File: src/rtl/wb_pkg.sv
// Shared Wishbone arbiter types and fixed bus widths.
package wb_pkg;

  localparam int unsigned DW   = 32;
  localparam int unsigned SELW = 4;

  typedef enum logic [0:0] {
    ARB_IDLE,
    ARB_BUSY
  } arb_state_t;

endpackage

File: src/rtl/wb_rr_pick.sv
// Combinational round-robin picker: first requester at or after ptr_i, wrapping to 0.
module wb_rr_pick #(
  parameter int unsigned MASTERS = 4,
  parameter int unsigned MW      = $clog2(MASTERS)
) (
  input  logic [MASTERS-1:0] req_i,
  input  logic [MW-1:0]      ptr_i,
  output logic [MASTERS-1:0] win_o,
  output logic [MW-1:0]      idx_o
);

  logic [MASTERS-1:0] at_or_above;
  logic [MASTERS-1:0] cand;

  // Prefer requesters at or above the pointer; otherwise wrap and take the lowest.
  always_comb begin
    at_or_above = '0;
    for (int unsigned i = 0; i < MASTERS; i++) begin
      at_or_above[i] = (32'(ptr_i) <= i);
    end
    cand  = (|(req_i & at_or_above)) ? (req_i & at_or_above) : req_i;
    // Isolate the lowest set bit of the candidate vector.
    win_o = cand & ~(cand - MASTERS'(1));
  end

  // Encode the one-hot winner; scanning downward leaves the lowest index.
  always_comb begin
    idx_o = '0;
    for (int i = int'(MASTERS) - 1; i >= 0; i--) begin
      if (cand[i]) begin
        idx_o = MW'(i);
      end
    end
  end

endmodule

File: src/rtl/wb_arbiter.sv
// Round-robin Wishbone arbiter: grant held for a whole cyc, bus mux and ack/err demux.
// Optional stall timeout enabled by defining WB_ARB_TIMEOUT_EN.
module wb_arbiter
  import wb_pkg::*;
#(
  parameter int unsigned MASTERS = 4,
  parameter int unsigned AW      = 32,
  parameter int unsigned TO_CYC  = 255,
  parameter int unsigned MW      = $clog2(MASTERS)
) (
  input  logic                    clk_i,
  input  logic                    rst_ni,
  input  logic [MASTERS-1:0]      m_cyc_i,
  input  logic [MASTERS-1:0]      m_stb_i,
  input  logic [MASTERS-1:0]      m_we_i,
  input  logic [MASTERS*SELW-1:0] m_sel_i,
  input  logic [MASTERS*AW-1:0]   m_adr_i,
  input  logic [MASTERS*DW-1:0]   m_dat_i,
  output logic [MASTERS-1:0]      m_ack_o,
  output logic [MASTERS-1:0]      m_err_o,
  output logic [DW-1:0]           m_dat_o,
  output logic                    s_cyc_o,
  output logic                    s_stb_o,
  output logic                    s_we_o,
  output logic [SELW-1:0]         s_sel_o,
  output logic [AW-1:0]           s_adr_o,
  output logic [DW-1:0]           s_dat_o,
  input  logic                    s_ack_i,
  input  logic [DW-1:0]           s_dat_i,
  output logic [MW-1:0]           gnt_o
);

  if (MASTERS < 2) begin : g_bad_masters
    $error("wb_arbiter: MASTERS must be >= 2");
  end
  if (TO_CYC < 1) begin : g_bad_to_cyc
    $error("wb_arbiter: TO_CYC must be >= 1");
  end

  arb_state_t         state_q, state_d;
  logic [MW-1:0]      gnt_q, gnt_d;
  logic [MW-1:0]      ptr_q, ptr_d;
  logic [MASTERS-1:0] pick_win;
  logic [MW-1:0]      pick_idx;
  logic               busy;
  logic               gnt_cyc;
  int unsigned        gnt_idx;

  assign busy    = (state_q == ARB_BUSY);
  assign gnt_cyc = m_cyc_i[gnt_q];
  assign gnt_idx = 32'(gnt_q);
  assign gnt_o   = gnt_q;

  wb_rr_pick #(
    .MASTERS (MASTERS),
    .MW      (MW)
  ) u_pick (
    .req_i (m_cyc_i),
    .ptr_i (ptr_q),
    .win_o (pick_win),
    .idx_o (pick_idx)
  );

`ifdef WB_ARB_TIMEOUT_EN
  localparam int unsigned ToBits = $clog2(TO_CYC + 1);
  localparam int unsigned ToW    = (ToBits < 8) ? 8 : ((ToBits > 16) ? 16 : ToBits);

  logic [ToW-1:0] cnt_q, cnt_d;
  logic           to_err;

  // Count unacknowledged strobe cycles; the expiring cycle raises err unless ack lands.
  always_comb begin
    cnt_d  = '0;
    to_err = 1'b0;
    if (busy && s_stb_o && !s_ack_i) begin
      if (cnt_q == ToW'(TO_CYC - 1)) begin
        to_err = 1'b1;
      end else begin
        cnt_d = cnt_q + ToW'(1);
      end
    end
  end
`endif

  // Grant FSM next state: arbitrate in IDLE, hold until the granted master drops cyc.
  always_comb begin
    state_d = state_q;
    gnt_d   = gnt_q;
    ptr_d   = ptr_q;
    unique case (state_q)
      ARB_IDLE: begin
        if (|pick_win) begin
          gnt_d   = pick_idx;
          state_d = ARB_BUSY;
        end
      end
      ARB_BUSY: begin
        if (!gnt_cyc) begin
          ptr_d   = (gnt_q == MW'(MASTERS - 1)) ? '0 : gnt_q + MW'(1);
          state_d = ARB_IDLE;
        end
      end
      default: state_d = ARB_IDLE;
    endcase
  end

  // State, grant and pointer registers; reset drops any cycle in flight at once.
  always_ff @(posedge clk_i or negedge rst_ni) begin
    if (!rst_ni) begin
      state_q <= ARB_IDLE;
      gnt_q   <= '0;
      ptr_q   <= '0;
`ifdef WB_ARB_TIMEOUT_EN
      cnt_q   <= '0;
`endif
    end else begin
      state_q <= state_d;
      gnt_q   <= gnt_d;
      ptr_q   <= ptr_d;
`ifdef WB_ARB_TIMEOUT_EN
      cnt_q   <= cnt_d;
`endif
    end
  end

  // Bus mux from the granted master and ack/err/data return to it alone.
  always_comb begin
    s_cyc_o = 1'b0;
    s_stb_o = 1'b0;
    s_we_o  = 1'b0;
    s_sel_o = '0;
    s_adr_o = '0;
    s_dat_o = '0;
    m_ack_o = '0;
    m_err_o = '0;
    m_dat_o = '0;
    if (busy) begin
      s_cyc_o          = gnt_cyc;
      s_stb_o          = gnt_cyc & m_stb_i[gnt_q];
      s_we_o           = m_we_i[gnt_q];
      s_sel_o          = m_sel_i[gnt_idx*SELW +: SELW];
      s_adr_o          = m_adr_i[gnt_idx*AW +: AW];
      s_dat_o          = m_dat_i[gnt_idx*DW +: DW];
      m_ack_o[gnt_q]   = s_ack_i;
      m_dat_o          = s_dat_i;
`ifdef WB_ARB_TIMEOUT_EN
      m_err_o[gnt_q]   = to_err;
`endif
    end
  end

endmodule

File: config.mk
export PLATFORM = ihp-sg13g2
export DESIGN_NAME = wb_arbiter
export DESIGN_NICKNAME = d
export VERILOG_FILES = /design/src/rtl/wb_pkg.sv /design/src/rtl/wb_rr_pick.sv /design/src/rtl/wb_arbiter.sv
export SDC_FILE = /design/constraint.sdc
export NUM_CORES = 1
export LEC_CHECK = 0
export ABC_CLOCK_PERIOD_IN_PS = 1500
export BUFFER_PORTS_ARGS = -buffer_cell sg13g2_buf_1
export CORE_UTILIZATION = 38
export CTS_BUF_LIST = sg13g2_buf_8
export DETAILED_ROUTE_END_ITERATION = 12
export PLACE_DENSITY = 0.9
export SYNTH_ARGS = -nofsm -noshare
export SYNTH_HDL_FRONTEND = slang
export SYNTH_SLANG_ARGS = --single-unit
File: constraint.sdc
create_clock -name clk_i -period 1.5 [get_ports clk_i]
set_clock_uncertainty 0.05 [all_clocks]
set_input_delay 0.225 -clock clk_i [delete_from_list [all_inputs] [get_ports clk_i]]
set_output_delay 0.225 -clock clk_i [all_outputs]
set_load 0.02 [all_outputs]
==> run summary, run 1 <==
==========================================================================================
Run status .................................................................. finished clean
Clock edge transition at the registers on the reported setup and hold paths .      0.02 ns
Well-Tap Cells ..............................................................            0
Cells on Worst Hold Path ....................................................            1
Detailed Route WL ...........................................................     25160 um
Clock Latency Late Sink .....................................................      0.12 ns
Cell Area, Synth ............................................................   4961 sq um
Share of layout cells above drive strength 1 ................................       3.966%
Endpoint of the lowest-slack register-to-register path ......................     ptr_q[1]
Launching point of the worst reg2reg path ...................................     gnt_o[1]
GRT Metal4 Usage ............................................................      0.8280%
Diodes inserted .............................................................            0
Transition time at the pin with the least slew margin .......................    0.2425 ns
Signed area change from the synthesized netlist to the final layout .........       63.06%
Type of the most critical hold path ......................................... flip-flop to flip-flop
Count of buffers added by post-CTS timing repair for setup ..................            0
Routability congestion estimate .............................................       0.6924
Via count of the routed design ..............................................         3997
Pwr per Cell Area ........................................................... 808.0 nW/um^2
Post-synthesis register bit count ...........................................            5
Hold bufs inserted after CTS ................................................            0
Largest net degree at the start of global routing ...........................            9
Number of slew-limit violations in the final report .........................            0
Post-route DRC violation count ..............................................            0
Fraction of the core area covered by cells at the end of the flow ...........       64.86%
Final global-route overflow total ...........................................            0
Start point of the worst hold path ..........................................     ptr_q[0]
Reg-to-reg setup timing slack ...............................................      0.32 ns
Sink count of the clock tree ................................................            5
Worst path bufs/invs ........................................................            2
Number of gates resized after cts ...........................................            0
Number of fill cells ........................................................          615
Hold-critical path endpoint .................................................     ptr_q[0]
Static Leak .................................................................    0.3399 uW
Arrival time worst endpoint .................................................      1.15 ns
CTS tree ....................................................................        built
Total routing resource utilization after global routing .....................       14.36%
Highest fanout seen on the critical path ....................................            6
Number of nets in the layout ................................................         1026
Effective utilization at floorplan ..........................................       39.78%
Worst setup SP type .........................................................    flip-flop
Avg WL per Cell .............................................................     35.64 um
Synth Instances .............................................................          254
Slew HR .....................................................................       90.33%
GR Layer Usage Metal2 .......................................................       37.65%
Overall die width ...........................................................     149.3 um
Area leader, netlist ........................................................ sg13g2_mux4_1
Top post-synthesis cells by area ............................................ sg13g2_mux4_1 54%, sg13g2_and2_1 19%, sg13g2_buf_16 7.3%
Capturing element type of the critical path ................................. primary output
Die boundary height .........................................................     149.3 um
Top achievable clock speed ..................................................    699.5 MHz
Number of global-route vias before repair ...................................         3968
FF-to-FF path depth .........................................................            5
Fraction of post-synthesis cell area in the top cell type by area ...........       53.77%
Setup TNS after final layout ................................................         0 ns
Number of hold-slack violations in the final timing report ..................            0
Inserted Clock Buffers ......................................................            3
Buffers on Ports ............................................................          427
Max Cap Violations ..........................................................            0
Distinct cell type count of the synthesized netlist .........................           28
Average cell area after synthesis ...........................................  19.53 sq um
Global-route wire length before repair ......................................     34570 um
Root Buffer ................................................................. sg13g2_buf_8
Cell-by-cell trace of the critical path ..................................... buf_4, mux2_1, nand2_1, and4_1, buf_1
Metal3 usage ................................................................       20.97%
Minimum clock period after layout ...........................................     1.430 ns
Unrepaired setup endpoints after global routing .............................           no
Slowest stage cell on the critical path ..................................... sg13g2_dfrbpq_1
Final setup fails ...........................................................            0
Count of TritonRoute iterations in the first routing pass ...................            4
Layer with the highest usage ................................................       Metal2
Total die area ..............................................................  22280 sq um
Longest Clk Path Bufs .......................................................            2
Per-cell via count in the routed design .....................................        5.661
Top Ports ...................................................................          432
CTS H-tree depth ............................................................            1
Share of the clock period used by the worst path ............................       95.31%
Starting DRT DRC Count ......................................................          329
FP Rows .....................................................................           29
Core box area ...............................................................  12470 sq um
Initial antenna violation count .............................................            0
Sequential element share of the synthesized area ............................       4.938%
Count of antenna-violating nets left after detailed routing .................            0
Number of max-fanout violations in the final report .........................            0
Cell family with most CP delay .............................................. buffers and inverters
Type of the setup path with the least slack ................................. flip-flop to primary output
Half-perimeter wire length after detailed placement .........................     23560 um
Max VDD drop ................................................................     10.94 mV
Count of yosys warnings during synthesis ....................................            1
Worst path max stage delay ..................................................      0.27 ns
CP Data Required Time .......................................................      1.22 ns
==========================================================================================
==> kinds of logic after synthesis <==
kind of cell,count (synthesis),synth area share (%)
compound gates,10,2.121
other cells,1,0.1463
xor+xnor,1,0.2926
mux,75,55.60
flops,5,4.938
buf+inv,38,14.16
simple gates,124,22.75
==> final cells by class <==
type,count,area (sq um),area share (%)
multi-input combinational,210,4006,49.53
timing repair buffer,479,3710,45.87
sequential,5,244.9,3.028
clock buffer,3,70.76,0.8748
tie,4,29.03,0.3589
inverter,4,21.77,0.2692
clock inverter,1,5.443,0.06729
==> synth_stat cells <==
library cell     count
sg13g2_nor3_2        1
sg13g2_dfrbpq_1      5
sg13g2_buf_2         2
sg13g2_mux2_1        5
sg13g2_o21ai_1       2
sg13g2_nor2b_1       2
sg13g2_nand2b_1      1
sg13g2_mux4_1       70
sg13g2_tielo         1
sg13g2_or2_1         2
sg13g2_nand2b_2      1
sg13g2_a221oi_1      1
sg13g2_nor2_2        1
sg13g2_a21oi_2       1
sg13g2_nor2_1        5
sg13g2_buf_4         6
sg13g2_buf_8         5
sg13g2_buf_16        8
sg13g2_a21o_1        1
sg13g2_xor2_1        1
sg13g2_and3_1        1
sg13g2_nand2_1       6
sg13g2_inv_1         4
sg13g2_nor3_1        1
sg13g2_and2_1      102
sg13g2_buf_1        13
sg13g2_a21oi_1       5
sg13g2_and4_1        1
==> per-stage QoR <==
| stage | area, sq um | setup WS (ns) | total power, uW | hold WS (ns) | std cells |
|---|---|---|---|---|---|
| finish | 8089 | 0.07037 | 6535 | 0.3050 | 706 |
| floorplan | 4982 | 0.3448 | 5025 | 0.2720 | 257 |
| CTS | 8089 | 0.06663 | 6529 | 0.3053 | 706 |
| global route | 8089 | 0.02503 | 6890 | 0.3257 | 706 |
| detailed placement | 8012 | 0.2121 | 6319 | 0.2998 | 702 |
| global placement | 8012 | 0.2700 | 6147 | 0.2932 | 702 |
==> registers in the layout (all words and copies together) (netlist names) <==
signal,cells
ptr_q,2
busy,1
gnt_o,2
==> worst max path at each step <==
stage | from | endpoint | slack [ns] | cells after the start
2_1_floorplan | gnt_o[0] | s_adr_o[0] | 0.34 | 5
3_3_place_gp | gnt_o[0] | s_we_o | 0.27 | 5
3_5_place_dp | gnt_o[0] | s_stb_o | 0.21 | 5
4_1_cts | gnt_o[0] | s_stb_o | 0.07 | 5
5_1_grt | gnt_o[0] | s_stb_o | 0.03 | 5
6_report | gnt_o[0] | s_stb_o | 0.07 | 5
==> report_power, final <==
group / internal (uW) / switching (uW)
Sequential: 276 / 73.7
Combinational: 3220 / 2770
Clock: 148 / 45.5
==> routing by layer <==
layer / vias up / share of wire [%] / routed length (um)
Metal5: - / 0.15 / 38
Metal4: 2 / 6.3 / 1594
Metal3: 237 / 42 / 10680
Metal2: 1821 / 51 / 12850
Metal1: 1937 / - / -
==> layout by cell type, fill, tap and decap left out, types with 5 or more instances in the layout <==
master	instances
sg13g2_a21oi_1	5
sg13g2_and2_1	102
sg13g2_mux4_1	70
sg13g2_buf_8	15
sg13g2_buf_2	5
sg13g2_dfrbpq_1	5
sg13g2_mux2_1	5
sg13g2_nor2_1	5
sg13g2_inv_1	5
sg13g2_nand2_1	6
sg13g2_buf_1	458
No activity file was read; power rests on OpenSTA's default activity.
==> inputs of run 2 (changes only) <==
--- a/config.mk
+++ b/config.mk
@@ -7,10 +7,12 @@
 export LEC_CHECK = 0
 export ABC_CLOCK_PERIOD_IN_PS = 1500
 export BUFFER_PORTS_ARGS = -buffer_cell sg13g2_buf_1
-export CORE_UTILIZATION = 38
+export CORE_UTILIZATION = 39
 export CTS_BUF_LIST = sg13g2_buf_8
 export DETAILED_ROUTE_END_ITERATION = 12
-export PLACE_DENSITY = 0.9
+export PLACE_DENSITY = 0.91
+export REMOVE_ABC_BUFFERS = 1
 export SYNTH_ARGS = -nofsm -noshare
 export SYNTH_HDL_FRONTEND = slang
+export SYNTH_HIERARCHICAL = 1
 export SYNTH_SLANG_ARGS = --single-unit
==> run 2 against run 1 <==
Cell count grew 3.5%. Synthesized cell count grew 8.7%. Via count grew 11%. Utilization grew 0.64 points. Wire length grew 7.3%. Area after synthesis grew 2.9%. Largest power group unchanged.
==> run summary, run 2 <==
==========================================================================================
CP Data Required Time .......................................................      1.22 ns   about the same
Commonest cells after routing, fill and taps aside .......................... 467 x sg13g2_buf_1, 103 x sg13g2_and2_1, 70 x sg13g2_mux4_1, 11 x sg13g2_inv_1, 8 x sg13g2_o21ai_1
Setup TNS after final layout ................................................         0 ns   unchanged
Die boundary height .........................................................     149.4 um   +0.11%
CTS tree ....................................................................        built
Amount of wire on Metal3 after detailed routing .............................     12540 um   +17%
Well-Tap Cells ..............................................................            0   unchanged
Longest Clk Path Bufs .......................................................            2   unchanged
Diodes inserted .............................................................            0   unchanged
Clock edge transition at the registers on the reported setup and hold paths .      0.02 ns   about the same
Sequential element share of the synthesized area ............................       4.798%   -0.14 points
Count of buffers added by post-CTS timing repair for setup ..................            0   unchanged
Share of synthesized area spent on multiplexers .............................       54.02%   -1.6 points
Metal4 Routed Length ........................................................      1901 um   +19%
Run status .................................................................. finished clean
Arrival time worst endpoint .................................................      1.15 ns   about the same
Type of the setup path with the least slack ................................. flip-flop to primary output
FF-to-FF path depth .........................................................            7   +2
Via count of the routed design ..............................................         4417   +11%
Unrepaired setup endpoints after global routing .............................           no
Distinct cell type count of the synthesized netlist .........................           25   -11%
Routability congestion estimate .............................................       0.7066   +2.1%
Capturing element type of the critical path ................................. primary output
Root Buffer ................................................................. sg13g2_buf_8
Initial antenna violation count .............................................            0   unchanged
Static Leak .................................................................    0.3342 uW   -1.7%
Half-perimeter wire length after detailed placement .........................     25190 um   +6.9%
Share of the clock period used by the worst path ............................       95.20%   -0.11 points
Global-route wire length before repair ......................................     36810 um   +6.5%
Fraction of the core area covered by cells at the end of the flow ...........       65.50%   +0.64 points
CTS H-tree depth ............................................................            1   unchanged
Per-cell via count in the routed design .....................................        6.042   +6.7%
Overall die width ...........................................................     149.4 um   +0.11%
Number of max-fanout violations in the final report .........................            0   unchanged
Detailed Route WL ...........................................................     27000 um   +7.3%
Final setup fails ...........................................................            0   unchanged
Worst setup SP type .........................................................    flip-flop
Worst path max stage delay ..................................................      0.28 ns   about the same
Post-synthesis register bit count ...........................................            5   unchanged
Total routing resource utilization after global routing .....................       15.31%   +0.95 points
Share of synthesized cell area in and, or, nand and nor gates ...............       22.50%   -0.26 points
Number of slew-limit violations in the final report .........................            0   unchanged
Post-route DRC violation count ..............................................            0   unchanged
Final global-route overflow total ...........................................            0   unchanged
Signed area change from the synthesized netlist to the final layout .........       59.99%
Number of global-route vias before repair ...................................         4242   +6.9%
Buffers on Ports ............................................................          427   unchanged
Cell Area, Synth ............................................................   5106 sq um   +2.9%
Share of layout cells above drive strength 1 ................................       2.873%   -1.1 points
FP Rows .....................................................................           29   unchanged
Largest net degree at the start of global routing ...........................            9   unchanged
Count of TritonRoute iterations in the first routing pass ...................            5   +1
Pwr per Cell Area ........................................................... 778.7 nW/um^2   -3.6%
Top metal layer carrying routed signals .....................................       Metal5
Number of fill cells ........................................................          610   -0.81%
Transition time at the pin with the least slew margin .......................    0.2733 ns   +0.03084 ns
Starting DRT DRC Count ......................................................          320   -2.7%
Effective utilization at floorplan ..........................................       40.94%   +1.2 points
Detailed-routing wirelength on Metal2 .......................................     12520 um   -2.6%
Number of gates resized after cts ...........................................            0   unchanged
Sink count of the clock tree ................................................            5   unchanged
Count of antenna-violating nets left after detailed routing .................            0   unchanged
Max VDD drop ................................................................     14.55 mV   +33%
Clock Latency Late Sink .....................................................      0.12 ns   about the same
Parity-gate share of the synthesized area counting xor and xnor cells .......           0%   -0.29 points
Slowest stage cell on the critical path ..................................... sg13g2_mux4_1
Compound-Gate Fraction of Synth Area ........................................       4.441%   +2.3 points
Top post-synthesis cells by area ............................................ sg13g2_mux4_1 52%, sg13g2_and2_1 18%, sg13g2_buf_8 5.5%
Max Cap Violations ..........................................................            0   unchanged
Endpoint of the lowest-slack register-to-register path ......................     gnt_o[0]
Top achievable clock speed ..................................................    700.3 MHz   +0.12%
Most used standard cell by instance count after synthesis ................... sg13g2_and2_1
Avg WL per Cell .............................................................     36.94 um   +3.6%
Top flip-flop cell by instance count after synthesis ........................ sg13g2_dfrbpq_1
Combinational family with the most area after synthesis ..................... multiplexers
Area leader, netlist ........................................................ sg13g2_mux4_1
Type of the most critical hold path ......................................... input port to async pin
Cell types with the highest counts after synthesis .......................... 103 x sg13g2_and2_1, 70 x sg13g2_mux4_1, 12 x sg13g2_buf_8
Minimum clock period after layout ...........................................     1.428 ns   -0.001657 ns
Total die area ..............................................................  22330 sq um   +0.22%
Synth Instances .............................................................          276   +8.7%
Launching point of the worst reg2reg path ...................................     ptr_q[1]
Count of yosys warnings during synthesis ....................................            4   +3
Inserted Clock Buffers ......................................................            3   unchanged
Number of hold-slack violations in the final timing report ..................            0   unchanged
Highest fanout seen on the critical path ....................................            8   +2
Top Ports ...................................................................          432   unchanged
Slew HR .....................................................................       89.10%   -1.2 points
Leading cell type in the layout, fill and taps excluded ..................... sg13g2_buf_1
Hold bufs inserted after CTS ................................................            0   unchanged
Core box area ...............................................................  12470 sq um   unchanged
Fraction of post-synthesis cell area in the top cell type by area ...........       52.24%   -1.5 points
Cell-by-cell trace of the critical path ..................................... buf_4, buf_2, mux4_1, and2_1, buf_1
Number of nets in the layout ................................................         1051   +2.4%
Reg-to-reg setup timing slack ...............................................      0.21 ns   -0.11 ns
Average cell area after synthesis ...........................................  18.50 sq um   -5.3%
==========================================================================================
run 2: critical path, delay by kind of cell, from the launching register on:
kind / cells / cell delay [ns]
mux: 1 / 0.28
simple gates: 1 / 0.08
flops: 1 / 0.19
buf+inv: 3 / 0.47
run 2: where the power goes:
part	switching (uW)	internal, uW
Combinational	2750	3080
Sequential	66.6	279
Clock	44.0	148
run 2: per-stage QoR:
step	cell area [sq um]	hold WS, ns	setup WS, ns	instances	total power (uW)
after floorplan	4462	0.2693	-1.667	244	4525
final	8168	0.3205	0.07202	731	6361
after detailed placement	8074	0.3164	0.1689	727	6119
after CTS	8150	0.3182	0.02689	731	6329
after global placement	8074	0.3089	0.1902	727	5931
after global routing	8168	0.3390	0.007528	731	6716
run 2: layout make-up:
type	count	area, sq um	area share (%)
inverters	10	54.43	0.6664
multi-input cells	225	4133	50.60
tie cells	4	29.03	0.3554
repair buffers	483	3631	44.45
clock inverters	1	5.443	0.06664
flip-flops and latches	5	244.9	2.999
clock buffers	3	70.76	0.8663
run 2: worst max path at each step:
stage	start	to	slack [ns]	cells after the start
global route	gnt_o[0]	s_adr_o[13]	0.008	5
CTS	gnt_o[0]	s_adr_o[27]	0.03	5
detailed placement	gnt_o[0]	s_adr_o[8]	0.17	5
floorplan	gnt_o[0]	s_adr_o[0]	-1.67	2
global placement	gnt_o[0]	s_sel_o[0]	0.19	5
finish	gnt_o[0]	s_adr_o[19]	0.07	5
run 2: cells by family (layout without fill, tap and decap cells):
logic type,Yosys count,after routing
AO/OA/AOI/OAI,22,22
AND/OR/NAND/NOR,128,128
buffers and inverters,45,497
multiplexers,75,75
other,1,4
flip-flops,5,5
run 2: routing by layer:
| metal | track usage (%) | vias to the layer above |
|---|---|---|
| Metal1 | - | 2019 |
| Metal2 | 37.30 | 2107 |
| Metal4 | 1.691 | 8 |
| Metal3 | 23.91 | 283 |
| Metal5 | 0 | - |
==> inputs of run 3 (changes only) <==
--- a/config.mk
+++ b/config.mk
@@ -12,6 +12,7 @@
 export DETAILED_ROUTE_END_ITERATION = 12
 export PLACE_DENSITY = 0.91
 export REMOVE_ABC_BUFFERS = 1
+export SETUP_SLACK_MARGIN = 0.15
 export SYNTH_ARGS = -nofsm -noshare
 export SYNTH_HDL_FRONTEND = slang
 export SYNTH_HIERARCHICAL = 1
==> run 3 against run 2 <==
Wire length grew 2.2%. Critical path type unchanged. Flip-flop and latch count unchanged. Non-clock buffer count grew 5.
==> run summary, run 3 (synthesized netlist as in run 2, its figures left out) <==
==========================================================================================
Clock edge transition at the registers on the reported setup and hold paths .      0.02 ns   about the same
Count of antenna-violating nets left after detailed routing .................            0   unchanged
Number of slew-limit violations in the final report .........................            0   unchanged
Slew HR .....................................................................       92.39%   +3.3 points
Signed area change from the synthesized netlist to the final layout .........       63.47%
Capturing element type of the critical path ................................. primary output
Die boundary height .........................................................     149.4 um   unchanged
Minimum clock period after layout ...........................................     1.328 ns   -0.1001 ns
Overall die width ...........................................................     149.4 um   unchanged
Run status .................................................................. finished clean
Fraction of the core area covered by cells at the end of the flow ...........       66.93%   +1.4 points
Via count of the routed design ..............................................         4452   +0.79%
Top Ports ...................................................................          432   unchanged
Post-place instance area ....................................................   8074 sq um   unchanged
Type of the most critical hold path ......................................... input port to async pin
CP Data Required Time .......................................................      1.22 ns   about the same
FP Rows .....................................................................           29   unchanged
Clock Latency Late Sink .....................................................      0.12 ns   about the same
Per-cell via count in the routed design .....................................        6.049   +0.11%
Leading cell type in the layout, fill and taps excluded ..................... sg13g2_buf_1
Effective utilization at floorplan ..........................................       40.94%   unchanged
CTS H-tree depth ............................................................            1   unchanged
Avg WL per Cell .............................................................     37.49 um   +1.5%
Arrival time worst endpoint .................................................      1.05 ns   -0.10 ns
Number of global-route vias before repair ...................................         4264   +0.52%
Detailed Route WL ...........................................................     27600 um   +2.2%
Final global-route overflow total ...........................................            0   unchanged
Hold bufs inserted after CTS ................................................            0   unchanged
Transition time at the pin with the least slew margin .......................    0.1909 ns   -0.08242 ns
Number of hold-slack violations in the final timing report ..................            0   unchanged
Initial antenna violation count .............................................            0   unchanged
Number of nets in the layout ................................................         1056   +0.48%
Root Buffer ................................................................. sg13g2_buf_8
CTS tree ....................................................................        built
Max VDD drop ................................................................     15.20 mV   +4.5%
Half-perimeter wire length after detailed placement .........................     25190 um   unchanged
Core box area ...............................................................  12470 sq um   unchanged
Sequential cell area ........................................................  246.8 sq um   +0.74%
Number of fill cells ........................................................          589   -3.4%
Setup TNS after final layout ................................................         0 ns   unchanged
Post-route DRC violation count ..............................................            0   unchanged
Worst setup SP type .........................................................    flip-flop
Routability congestion estimate .............................................       0.7066   unchanged
Type of the setup path with the least slack ................................. flip-flop to primary output
Final setup fails ...........................................................            0   unchanged
Total routing resource utilization after global routing .....................       15.37%   +0.059 points
Starting DRT DRC Count ......................................................          248   -23%
Static Leak .................................................................    0.3298 uW   -1.3%
Post-route design area ......................................................   8346 sq um   +2.2%
Number of max-fanout violations in the final report .........................            0   unchanged
Area occupied by multi-input gates ..........................................   4144 sq um   +0.26%
Pwr per Cell Area ........................................................... 788.5 nW/um^2   +1.2%
Worst hold slack ............................................................    0.3216 ns   +0.001135 ns
Total die area ..............................................................  22330 sq um   unchanged
Share of the clock period used by the worst path ............................       88.52%   -6.7 points
Inserted Clock Buffers ......................................................            3   unchanged
Diodes inserted .............................................................            0   unchanged
Largest net degree at the start of global routing ...........................            9   unchanged
Unrepaired setup endpoints after global routing .............................          yes
Longest Clk Path Bufs .......................................................            2   unchanged
Well-Tap Cells ..............................................................            0   unchanged
Highest fanout seen on the critical path ....................................            8   unchanged
Commonest cells after routing, fill and taps aside .......................... 459 x sg13g2_buf_1, 103 x sg13g2_and2_1, 70 x sg13g2_mux4_1, 15 x sg13g2_buf_8, 12 x sg13g2_buf_2
Count of TritonRoute iterations in the first routing pass ...................            4   -1
Global-route wire length before repair ......................................     36940 um   +0.35%
Buffers on Ports ............................................................          427   unchanged
Top achievable clock speed ..................................................    753.1 MHz   +7.5%
Max Cap Violations ..........................................................            0   unchanged
Sink count of the clock tree ................................................            5   unchanged
Share of layout cells above drive strength 1 ................................       4.891%   +2.0 points
==========================================================================================
==> run 3: worst max-delay path, cell delays in order, from the launching register on <==
cell             delay (ns)
sg13g2_dfrbpq_1        0.21
sg13g2_buf_8           0.11
sg13g2_buf_1           0.13
sg13g2_mux4_1          0.26
sg13g2_and2_1          0.09
sg13g2_buf_1           0.13
==> run 3: where the power goes <==
part           total (uW)  switching (uW)  internal [uW]
combinational        6040            2800           3230
clock                 193            44.0            148
sequential            351            68.7            282
==> run 3: final timing paths <==
kind,from,to,slack (ns),cells after the start
setup / recovery,gnt_o[0],s_adr_o[3],0.17,5
hold / removal,rst_ni,busy,0.32,1
setup reg to reg,gnt_o[0],busy,0.24,10
hold reg to reg,ptr_q[0],ptr_q[0],0.32,2
max in group asynchronous,rst_ni,ptr_q[0],1.06,1
min in group clk_i,ptr_q[0],ptr_q[0],0.32,2
==> run 3: what timing repair did <==
item	4_1_cts	5_1_grt
setup buffers	4	1
setup endpoints to repair	51	61
pin swaps	1	0
resized for setup	18	15
cloned	0	0
==> run 3: stage by stage <==
| step | cells | power [uW] | setup WS (ns) |
|---|---|---|---|
| after floorplan | 244 | 4525 | -1.667 |
| after global placement | 727 | 5931 | 0.1902 |
| after detailed placement | 727 | 6119 | 0.1689 |
| after CTS | 735 | 6455 | 0.1415 |
| after global routing | 736 | 6936 | 0.1189 |
| final | 736 | 6581 | 0.1721 |
==> run 3: layout make-up <==
class | count | share of cell area (%)
multi-input combinational | 225 | 49.65
timing repair buffer | 488 | 45.48
sequential | 5 | 2.957
clock buffer | 3 | 0.8478
inverter | 10 | 0.6522
tie | 4 | 0.3478
clock inverter | 1 | 0.06522
==> run 3: per-layer routing <==
metal / global-route usage, % / wire (um) / up-vias
Metal1: - / - / 2032
Metal2: 37.51 / 13050 / 2131
Metal3: 23.93 / 12690 / 283
Metal4: 1.732 / 1847 / 6
Metal5: 0 / 7 / -
